**config.mk**
```make
export PLATFORM = asap7
export DESIGN_NAME = spad_window_ctrl
export DESIGN_NICKNAME = d
export VERILOG_FILES = /design/src/rtl/spad_window_ctrl.sv
export SDC_FILE = /design/constraint.sdc
export NUM_CORES = 1
export LEC_CHECK = 0
export BUFFER_PORTS_ARGS = -buffer_cell BUFx4_ASAP7_75t_R
export CORE_ASPECT_RATIO = 0.8
export CORE_MARGIN = 1
export CORE_UTILIZATION = 25
export CORNER = BC
export DETAILED_ROUTE_END_ITERATION = 7
export PLACE_DENSITY = 0.46
export SLEW_MARGIN = 20
export SYNTH_ARGS = -nofsm -noshare
export SYNTH_HDL_FRONTEND = slang
export SYNTH_SLANG_ARGS = --single-unit
```
**constraint.sdc**
```tcl
# times in ps, capacitances in fF
create_clock -name clk -period 550 [get_ports clk]
set_clock_uncertainty 15 [all_clocks]
set_input_delay 82.5 -clock clk [delete_from_list [all_inputs] [get_ports clk]]
set_output_delay 82.5 -clock clk [all_outputs]
set_load 1 [all_outputs]
```
**src/rtl/spad_window_ctrl.sv**
```systemverilog
// spad_window_ctrl
// Circular-buffer controller for one PE scratchpad SRAM. Writes arrive as a
// valid/ready stream and land at wr_ptr. Reads are addressed relative to the
// oldest live entry (base). Releases free entries in bulk from the oldest end.
// The SRAM has a registered read port, so read data returns one cycle after
// the request, together with rd_valid.

module spad_window_ctrl #(
    parameter int DATA_WIDTH = 24,
    parameter int DEPTH      = 96,
    parameter int ADDR_WIDTH = $clog2(DEPTH),
    parameter int CNT_WIDTH  = $clog2(DEPTH + 1)
) (
    input  logic                  clk,
    input  logic                  rst,

    // write stream from the PE input FIFO
    input  logic                  in_valid,
    output logic                  in_ready,
    input  logic [DATA_WIDTH-1:0] in_data,

    // offset reads from the MAC sequencer
    input  logic                  rd_req,
    input  logic [ADDR_WIDTH-1:0] rd_offset,
    output logic                  rd_valid,
    output logic [DATA_WIDTH-1:0] rd_data,
    output logic                  rd_err,

    // bulk release from the oldest end
    input  logic                  rel_valid,
    input  logic [CNT_WIDTH-1:0]  rel_num,
    output logic                  rel_err,

    // occupancy
    output logic [CNT_WIDTH-1:0]  count,
    output logic                  full,
    output logic                  empty,

    // SRAM port
    output logic                  sram_chip_en,
    output logic                  sram_wen,
    output logic                  sram_ren,
    output logic [ADDR_WIDTH-1:0] sram_waddr,
    output logic [ADDR_WIDTH-1:0] sram_raddr,
    output logic [DATA_WIDTH-1:0] sram_din,
    input  logic [DATA_WIDTH-1:0] sram_dout
);

    // One extra bit so base + offset (both below DEPTH) cannot overflow
    // before the conditional subtract.
    localparam int                    SUM_W     = ADDR_WIDTH + 1;
    localparam logic [CNT_WIDTH-1:0]  DEPTH_CNT = CNT_WIDTH'(DEPTH);
    localparam logic [ADDR_WIDTH-1:0] LAST_ADDR = ADDR_WIDTH'(DEPTH - 1);
    localparam logic [SUM_W-1:0]      DEPTH_SUM = SUM_W'(DEPTH);

    // Modular add for a non-power-of-two ring: both operands are below DEPTH
    // (or equal to it for a full release), so one conditional subtract suffices.
    function automatic logic [ADDR_WIDTH-1:0] ring_add(
        input logic [ADDR_WIDTH-1:0] ptr,
        input logic [CNT_WIDTH-1:0]  step
    );
        logic [SUM_W-1:0] sum;
        logic [SUM_W-1:0] wrapped;
        sum     = SUM_W'(ptr) + SUM_W'(step);
        wrapped = (sum >= DEPTH_SUM) ? (sum - DEPTH_SUM) : sum;
        return wrapped[ADDR_WIDTH-1:0];
    endfunction

    // ------------------------------------------------------------------
    // State
    // ------------------------------------------------------------------
    logic [ADDR_WIDTH-1:0] wr_ptr_r;
    logic [ADDR_WIDTH-1:0] base_r;
    logic [CNT_WIDTH-1:0]  count_r;
    logic                  full_r;
    logic                  empty_r;
    logic                  rd_valid_r;
    logic                  rd_err_r;
    logic                  rel_err_r;

    // ------------------------------------------------------------------
    // Combinational decode
    // ------------------------------------------------------------------
    logic                  in_ready_s;
    logic                  wr_acc_s;
    logic                  rd_in_range_s;
    logic                  rd_acc_s;
    logic                  rd_bad_s;
    logic                  rel_in_range_s;
    logic                  rel_acc_s;
    logic                  rel_bad_s;
    logic [CNT_WIDTH-1:0]  rel_amt_s;
    logic [ADDR_WIDTH-1:0] rd_addr_s;
    logic [ADDR_WIDTH-1:0] wr_ptr_next_s;
    logic [ADDR_WIDTH-1:0] base_next_s;
    logic [CNT_WIDTH-1:0]  count_next_s;

    // Accept/reject decisions, all judged against count at the start of the cycle.
    always_comb begin
        in_ready_s     = 1'b0;
        wr_acc_s       = 1'b0;
        rd_in_range_s  = 1'b0;
        rd_acc_s       = 1'b0;
        rd_bad_s       = 1'b0;
        rel_in_range_s = 1'b0;
        rel_acc_s      = 1'b0;
        rel_bad_s      = 1'b0;
        if (rst) begin
            in_ready_s = 1'b0;
        end else begin
            in_ready_s     = (count_r < DEPTH_CNT);
            wr_acc_s       = in_valid & in_ready_s;
            rd_in_range_s  = (CNT_WIDTH'(rd_offset) < count_r);
            rd_acc_s       = rd_req & rd_in_range_s;
            rd_bad_s       = rd_req & ~rd_in_range_s;
            rel_in_range_s = (rel_num <= count_r);
            rel_acc_s      = rel_valid & rel_in_range_s;
            rel_bad_s      = rel_valid & ~rel_in_range_s;
        end
    end

    // Pointer, base and occupancy successors. Reads use the pre-release base,
    // and a same-cycle write only becomes visible through the next count.
    always_comb begin
        rel_amt_s     = {CNT_WIDTH{1'b0}};
        rd_addr_s     = ring_add(base_r, CNT_WIDTH'(rd_offset));
        wr_ptr_next_s = wr_ptr_r;
        base_next_s   = base_r;
        if (wr_acc_s) begin
            wr_ptr_next_s = (wr_ptr_r == LAST_ADDR) ? {ADDR_WIDTH{1'b0}}
                                                    : (wr_ptr_r + {{(ADDR_WIDTH-1){1'b0}}, 1'b1});
        end else begin
            wr_ptr_next_s = wr_ptr_r;
        end
        if (rel_acc_s) begin
            rel_amt_s   = rel_num;
            base_next_s = ring_add(base_r, rel_num);
        end else begin
            rel_amt_s   = {CNT_WIDTH{1'b0}};
            base_next_s = base_r;
        end
        count_next_s = count_r + CNT_WIDTH'(wr_acc_s) - rel_amt_s;
    end

    // Pointer and occupancy registers; full/empty are registered alongside count.
    always_ff @(posedge clk) begin
        if (rst) begin
            wr_ptr_r <= {ADDR_WIDTH{1'b0}};
            base_r   <= {ADDR_WIDTH{1'b0}};
            count_r  <= {CNT_WIDTH{1'b0}};
            full_r   <= 1'b0;
            empty_r  <= 1'b1;
        end else begin
            wr_ptr_r <= wr_ptr_next_s;
            base_r   <= base_next_s;
            count_r  <= count_next_s;
            full_r   <= (count_next_s == DEPTH_CNT);
            empty_r  <= (count_next_s == {CNT_WIDTH{1'b0}});
        end
    end

    // Read-return and error pulses, one cycle after the request; reset drops
    // any read in flight.
    always_ff @(posedge clk) begin
        if (rst) begin
            rd_valid_r <= 1'b0;
            rd_err_r   <= 1'b0;
            rel_err_r  <= 1'b0;
        end else begin
            rd_valid_r <= rd_acc_s;
            rd_err_r   <= rd_bad_s;
            rel_err_r  <= rel_bad_s;
        end
    end

    // ------------------------------------------------------------------
    // Outputs. SRAM controls are same-cycle because the SRAM registers them;
    // address/data buses are held at zero when no access is made.
    // ------------------------------------------------------------------
    assign in_ready     = in_ready_s;
    assign rd_valid     = rd_valid_r;
    assign rd_err       = rd_err_r;
    assign rel_err      = rel_err_r;
    assign rd_data      = sram_dout;
    assign count        = count_r;
    assign full         = full_r;
    assign empty        = empty_r;

    assign sram_wen     = wr_acc_s;
    assign sram_ren     = rd_acc_s;
    assign sram_chip_en = wr_acc_s | rd_acc_s;
    assign sram_waddr   = wr_acc_s ? wr_ptr_r  : {ADDR_WIDTH{1'b0}};
    assign sram_raddr   = rd_acc_s ? rd_addr_s : {ADDR_WIDTH{1'b0}};
    assign sram_din     = wr_acc_s ? in_data   : {DATA_WIDTH{1'b0}};

endmodule

```
# Word-level counts from Yosys, hierarchy flattened
# Index checks and enable logic that the tools add are counted.
# word_totals
regBits	26
input_bits	67
wordCells	42
# classes
add_sub_neg	7
order_cmp	5
eq_ne	2
n_mux	11
n_bitwise	8
reduce_logical	1
# ops
operator	n
$mux W7	6
$mux W24	1
$add A7 B7 Y8	2
$ge A8 B7 Y1 const B	2
$eq A7 B7 Y1 const B	2
$sub A7 B7 Y7 const B	2
$add A7 B1 Y7	1
$add A7 B1 Y7 const B	1
$le A7 B7 Y1	1
$logic_not A7 Y1	1
$lt A7 B7 Y1	1
$lt A7 B7 Y1 const B	1
$sub A7 B7 Y7	1
$and A1 B1 Y1	5
$mux W1	4
$not A1 Y1	2
$or A1 B1 Y1	1

# Longest topological paths before layout
# Gate-level depths: netlist of the first run.
# depth
ltp_word	6
depth_mapped	17
mapped_depth_nobuf	17

# Least setup slack after synthesis of the first run
# Ideal clock, no wire load.
# synth_path
path_kind	input -> register
start	input rel_num[5]
end	register full_r, in the netlist full
setup_ps	15.4
t_arrival_ps	410.2
required_time_ps	519.6
path_slack_ps	109.4
cell_stages	15
path_buffers	1
cell_sequence	BUFx4f XNOR2x1 OR3x2 OR4x1 NAND2x2 AND2x2 XNOR2x2 NOR2x1 FAx1 INVx1 AO221x1 AO31x2 XNOR2x2 AND5x1 AND4x2
# synth_via
elab_chain_cells	6
# synth_lines
item	line_no	rtl
start: declaration	31	input logic [CNT_WIDTH-1:0] rel_num,
$le A7 B7 Y1	116	rel_in_range_s = (rel_num <= count_r);
$and A1 B1 Y1	117	rel_acc_s = rel_valid & rel_in_range_s;
$mux W1	108	if (rst) begin
$mux W7 (*)	135	if (rel_acc_s) begin
$sub A7 B7 Y7 (*)	142	count_next_s = count_r + CNT_WIDTH'(wr_acc_s) - rel_amt_s;
$eq A7 B7 Y1 (*)	157	full_r <= (count_next_s == DEPTH_CNT);
end signal: assignment	157	
end: declaration	75	logic full_r;
# Mark *: on every way between the ends. The rest lies on a longest branch, timed or not.
# A chain may end at the register's enable or synchronous reset.

# Worst setup path in the final report of the first run
# layout_path
start	register base_r[0]
end	output sram_raddr[5]
# layout_via
elab_chain_cells	4
word_cells_on_any_way	5
# layout_lines
item	line_no	rtl
start: declaration	73	logic [ADDR_WIDTH-1:0] base_r;
start signal: assignment	149	base_r <= {ADDR_WIDTH{1'b0}};
start signal: assignment	155	base_r <= base_next_s;
$add A7 B7 Y8 (*)	64	sum = SUM_W'(ptr) + SUM_W'(step);
$sub A7 B7 Y7 / $ge A8 B7 Y1 (equally long branches)	65	wrapped = (sum >= DEPTH_SUM) ? (sum - DEPTH_SUM) : sum;
$mux W7 (*)	65	
$mux W7 (*)	193	assign sram_raddr = rd_acc_s ? rd_addr_s : {ADDR_WIDTH{1'b0}};
end: declaration	44	output logic [ADDR_WIDTH-1:0] sram_raddr,
# Marked as above.

==> results of run 1 <==
==> metal layers <==
metal / GRT usage (%) / vias to the layer above / share of wire (%)
M5: 0.843 / 12 / 1.9
M2: 14.3 / 1635 / 45
M7: 0 / - / 0
M3: 9.33 / 189 / 41
M6: 0.172 / 0 / 0.10
M4: 2.60 / 54 / 12
M1: - / 1192 / -
==> sequential cells by signal, summed over array words and instances (netlist names) <==
register,cells
empty,1
full,1
rd_err,1
rel_err,1
rd_valid,1
count,7
base_r,7
wr_ptr_r,7
==> area by class of cell <==
| cell class | count | area (um2) |
|---|---|---|
| Tap cell | 82 | 2.39 |
| Clock buffer | 3 | 0.306 |
| Timing Repair Buffer | 100 | 10.1 |
| Sequential cell | 26 | 7.58 |
| Inverter | 47 | 2.07 |
| Clock inverter | 1 | 0.0729 |
| Multi-Input combinational cell | 221 | 26.3 |
| Fill cell | 716 | 107 |
==> cell usage in the layout, fill, tap and decap left out, drive strengths merged <==
master,n
BUF,103
OA221,1
MAJ,6
FA,14
AO221,7
OA21,7
AO21,5
NAND2,18
AO22,1
AND2,20
NAND3,1
AOI211,3
AO32,3
XOR2,5
NOR3,3
AND3,37
OA211,8
OR3,11
OA33,1
AOI221,2
AO222,1
AO31,5
OAI21,7
OR4,4
AO211,2
DFFHQN,26
AND4,1
OR2,5
INV,48
XNOR2,13
NOR2,23
OA31,1
AOI21,5
AND5,1
==> stage by stage <==
stage	hold slack (ps)	setup slack, ps	utilization, %	std cells	area (um2)
2_1_floorplan	32.7	109	-	339	39.6
3_3_place_gp	34.3	81.1	31.2	476	48.5
3_5_place_dp	35.0	78.0	31.2	476	48.5
4_1_cts	35.6	73.0	31.4	480	48.9
5_1_grt	37.6	55.4	31.4	480	48.9
6_report	34.9	74.7	31.4	480	48.9
==> power by group through the flow <==
stage               Sequential [mW]  Clock, mW  Combinational, mW
global placement              0.116          0              0.290
global route                  0.114     0.0426              0.304
finish                        0.112     0.0394              0.290
detailed placement            0.116          0              0.291
floorplan                     0.103          0              0.257
CTS                           0.113     0.0408              0.292
==> path summary, 6_finish.rpt <==
path                             startpoint             to  slack (ps)  cells after the start
worst max register to register     count[5]           full         129                     14
worst min-delay path            wr_ptr_r[1]    wr_ptr_r[1]          35                      2
worst min register to register  wr_ptr_r[1]    wr_ptr_r[1]          35                      2
worst max-delay path              base_r[0]  sram_raddr[5]          75                     15
==> cells by family (layout without fill, tap and decap cells) <==
logic type	after synthesis	after routing	share of synthesized area, %
buf+inv	92	151	14.5
compound gates	59	59	21.0
xor+xnor	18	18	7.39
fa+ha+maj	20	20	9.19
flops	26	26	19.1
simple gates	124	124	28.8
==> worst max-delay path: stages (launching register included) <==
cell	delay (ps)
DFFHQNx1	43
INVx1	13
NAND2x1	17
FAx1	22
FAx1	22
INVx1	13
FAx1	17
INVx1	12
FAx1	22
FAx1	19
INVx1	14
FAx1	53
OR3x1	27
OA21x2	13
NOR2x1	6
BUFx4	19
==> metrics.txt, run 1 <==
Die Ht=13.3 um; Post-Syn Nets=420; M3 wirelength from detailed routing=398 um; max_cap viols=0; post-synth top area share=19.1%; Sw Share=40.7%; NetSw=180 uW; HP Class=reg -> reg; status=finished, final reports clean; Max clock buf depth=2; M4 routed WL=119 um; Layout area overhead=23.3%; largest net degree at the start of global routing=27; WP data required=453 ps; synth warn=1; RePlAce Congestion=0.539; Flop pwr share=25.4%; largest area contributor in the netlist=DFFHQNx1; root buf cell=BUFx4; postcts setup bufs=0; post-route setup TNS=0 ps; M2 wire length=434 um; Fin. Hold Viols=0; Mapped Cells=339; crit share post-route=86.4%; FF+latch count, synth=26; via count=3082; worst setup path category=reg -> out; CP Max Fanout=3; ys flop type=DFFHQNx1; PwrDens=9030 nW/um2; diodes inserted=0; ratio of cells with drive above 1 in the final layout=45.5%; Worst-path clk slew=23 ps; max-slew violations=0; GRT Util Overall=5.53%; syn_area_per_cell=0.117 um2; Combinational Power Share=65.7%; Cell Area, Synth=39.6 um2; vias in the first global route=2924; Ports=145; Final setup viols=0; cts bufs inserted=3; P_leak=31.9 nW; startpoint types=flop; sequential area share after synthesis=19.1%; Critical Path Sink Type=output port; Clk Latency, worst-skew pair=43 ps; Wirelength per Cell=2.03 um; Starting DRT DRC Count=63; top-count cell post-synth=INVx1; Pwr Total=441 uW; DRC viols=0; Die Wd=16.1 um; hpwl dp=795 um; RSZ-0062 raised after global routing=false; GRT overflow=0; critical path data arrival time=378 ps; post-CTS resize count=0; Initial Utilization=25.5%; # H-tree levels=1; clock sink count=26; die area=213 um2; Distinct cells, synth=42; internal power=262 uW; Worst-Margin Slew=76.3 ps; peak supply drop=1.80 mV; clock period minus worst slack=475 ps; clock power share=8.9%; first-pass GRT wire length=1530 um; core outline area=155 um2; Routed Antenna Nets=0; quantity of hold-fixing buffers added after cts=0; nets@finish=480; Buffers on Ports=96; TritonCTS clock tree=done; top cells by area, synth=DFFHQNx1 19%, AND3x1 8.2%, FAx1 7.2%; Vias/cell=6.42; slew margin rel.=76.2%; Cell Rows=41; iteration count of the initial detailed-routing pass=3; top cells by instance count after synthesis=46 x INVx1, 37 x AND3x1, 35 x BUFx2; Synth async-reset ratio=0%; final WL=972 um; FMAX=2100 MHz
Power figures use the tool's default switching activity.
==> run 2, diff against run 1 <==
--- a/config.mk
+++ b/config.mk
@@ -12,6 +12,7 @@
 export CORNER = BC
 export DETAILED_ROUTE_END_ITERATION = 7
 export PLACE_DENSITY = 0.46
+export RECOVER_POWER = 50
 export SLEW_MARGIN = 20
 export SYNTH_ARGS = -nofsm -noshare
 export SYNTH_HDL_FRONTEND = slang
==> metrics.txt, run 2 (synthesized netlist as in run 1, its figures left out) <==
status=finished, final reports clean; peak supply drop=1.80 mV; Layout area overhead=23.1%; via count=3082; most common library cell in the layout ignoring fill and taps=BUFx4; crit share post-route=86.3%; die area=213 um2; Worst Hold Launch=wr_ptr_r[1]; design area=48.8 um2; TritonCTS clock tree=done; diodes inserted=0; post-route setup TNS=0 ps; Worst-path clk slew=23 ps; Ports=145; final WL=971 um; core outline area=155 um2; fin worst setup slack=75.3 ps; slew margin rel.=76.2%; worst setup path category=reg -> out; Die Wd=16.1 um; Max clock buf depth=2; PwrDens=9030 nW/um2; Placement Cell Area=48.5 um2; CP startpoint=base_r[0]; Die Ht=13.3 um; Sw Share=40.8%; first-pass GRT wire length=1530 um; largest net degree at the start of global routing=27; nets@finish=480; clock sink count=26; launching point of the worst reg2reg path=count[5]; Core Util, Final=31.4%; RSZ-0062 raised after global routing=false; NetSw=180 uW; RePlAce Congestion=0.539; Worst-Margin Slew=76.3 ps; WP data required=453 ps; Buffers on Ports=96; Initial Utilization=25.5%; Combinational Power Share=65.6%; critical path data arrival time=377 ps; Fin. Hold Viols=0; Worst R2R Setup Slack=126 ps; quantity of hold-fixing buffers added after cts=0; Critical Path Sink Type=output port; Vias/cell=6.42; cts bufs inserted=3; Starting DRT DRC Count=64; P_leak=31.8 nW; HP Class=reg -> reg; GRT Util Overall=5.53%; DRC viols=0; hpwl dp=795 um; iteration count of the initial detailed-routing pass=3; FMAX=2110 MHz; Clk Latency, worst-skew pair=42 ps; worst slack, placed=78.0 ps; clock period minus worst slack=475 ps; hold slack=34.9 ps; leading cell types in the layout, fill and taps excluded=98 x BUFx4, 46 x INVx1, 37 x AND3x1; max_cap viols=0; internal power=261 uW; max-slew violations=0; Routed Antenna Nets=0; CP Max Fanout=3; vias in the first global route=2924; GRT overflow=0; Final setup viols=0; post-CTS resize count=0; postcts setup bufs=0; Wirelength per Cell=2.02 um; Flop pwr share=25.4%; startpoint types=flop; root buf cell=BUFx4; # H-tree levels=1; clock power share=8.9%; ratio of cells with drive above 1 in the final layout=45.2%; Cell Rows=41
-- run 2: cell count changes in the layout (fill, tap and decap cells not counted) --
cell	previous run	this run
BUFx2	0	3
BUFx3	4	2
BUFx4	99	98
OR3x1	9	10
OR3x2	2	1
-- run 2: worst paths after layout --
kind | cells after the start | to
worst max register to register | 14 | full
worst max-delay path | 15 | sram_raddr[5]
worst min register to register | 2 | wr_ptr_r[1]
worst min-delay path | 2 | wr_ptr_r[1]
-- run 2: per-layer routing --
layer | routed length (um) | vias up | share of wire (%) | GRT usage, %
M1 | - | 1192 | - | -
M2 | 433 | 1635 | 45 | 14.3
M3 | 398 | 189 | 41 | 9.33
M4 | 118 | 54 | 12 | 2.60
M5 | 18 | 12 | 1.9 | 0.843
M6 | 1 | 0 | 0.10 | 0.172
M7 | 0 | - | 0 | 0
-- run 2: power groups by stage --
| stage | logic [mW] | registers [mW] | clock network (mW) |
|---|---|---|---|
| after floorplan | 0.257 | 0.103 | 0 |
| after global placement | 0.290 | 0.116 | 0 |
| after detailed placement | 0.291 | 0.116 | 0 |
| after CTS | 0.292 | 0.113 | 0.0408 |
| after global routing | 0.303 | 0.114 | 0.0426 |
| final | 0.289 | 0.112 | 0.0393 |
-- run 2: critical path, stage by stage, from the launching register on --
cell      delay (ps)
DFFHQNx1          43
INVx1             13
NAND2x1           17
FAx1              22
FAx1              22
INVx1             13
FAx1              17
INVx1             12
FAx1              22
FAx1              19
INVx1             14
FAx1              53
OR3x1             27
OA21x2            13
NOR2x1             6
BUFx4             19
-- run 2: metrics by stage --
step / power, mW / instances
after floorplan: 0.360 / 339
after global placement: 0.406 / 476
after detailed placement: 0.407 / 476
after CTS: 0.445 / 480
after global routing: 0.459 / 480
final: 0.441 / 480
-- run 2: final cells by class --
| type | instances | area, um2 |
|---|---|---|
| fill | 715 | 107 |
| clock buffer | 3 | 0.306 |
| inverter | 47 | 2.07 |
| sequential | 26 | 7.58 |
| clock inverter | 1 | 0.0729 |
| multi-input combinational | 221 | 26.3 |
| tap | 82 | 2.39 |
| timing repair buffer | 100 | 10.1 |
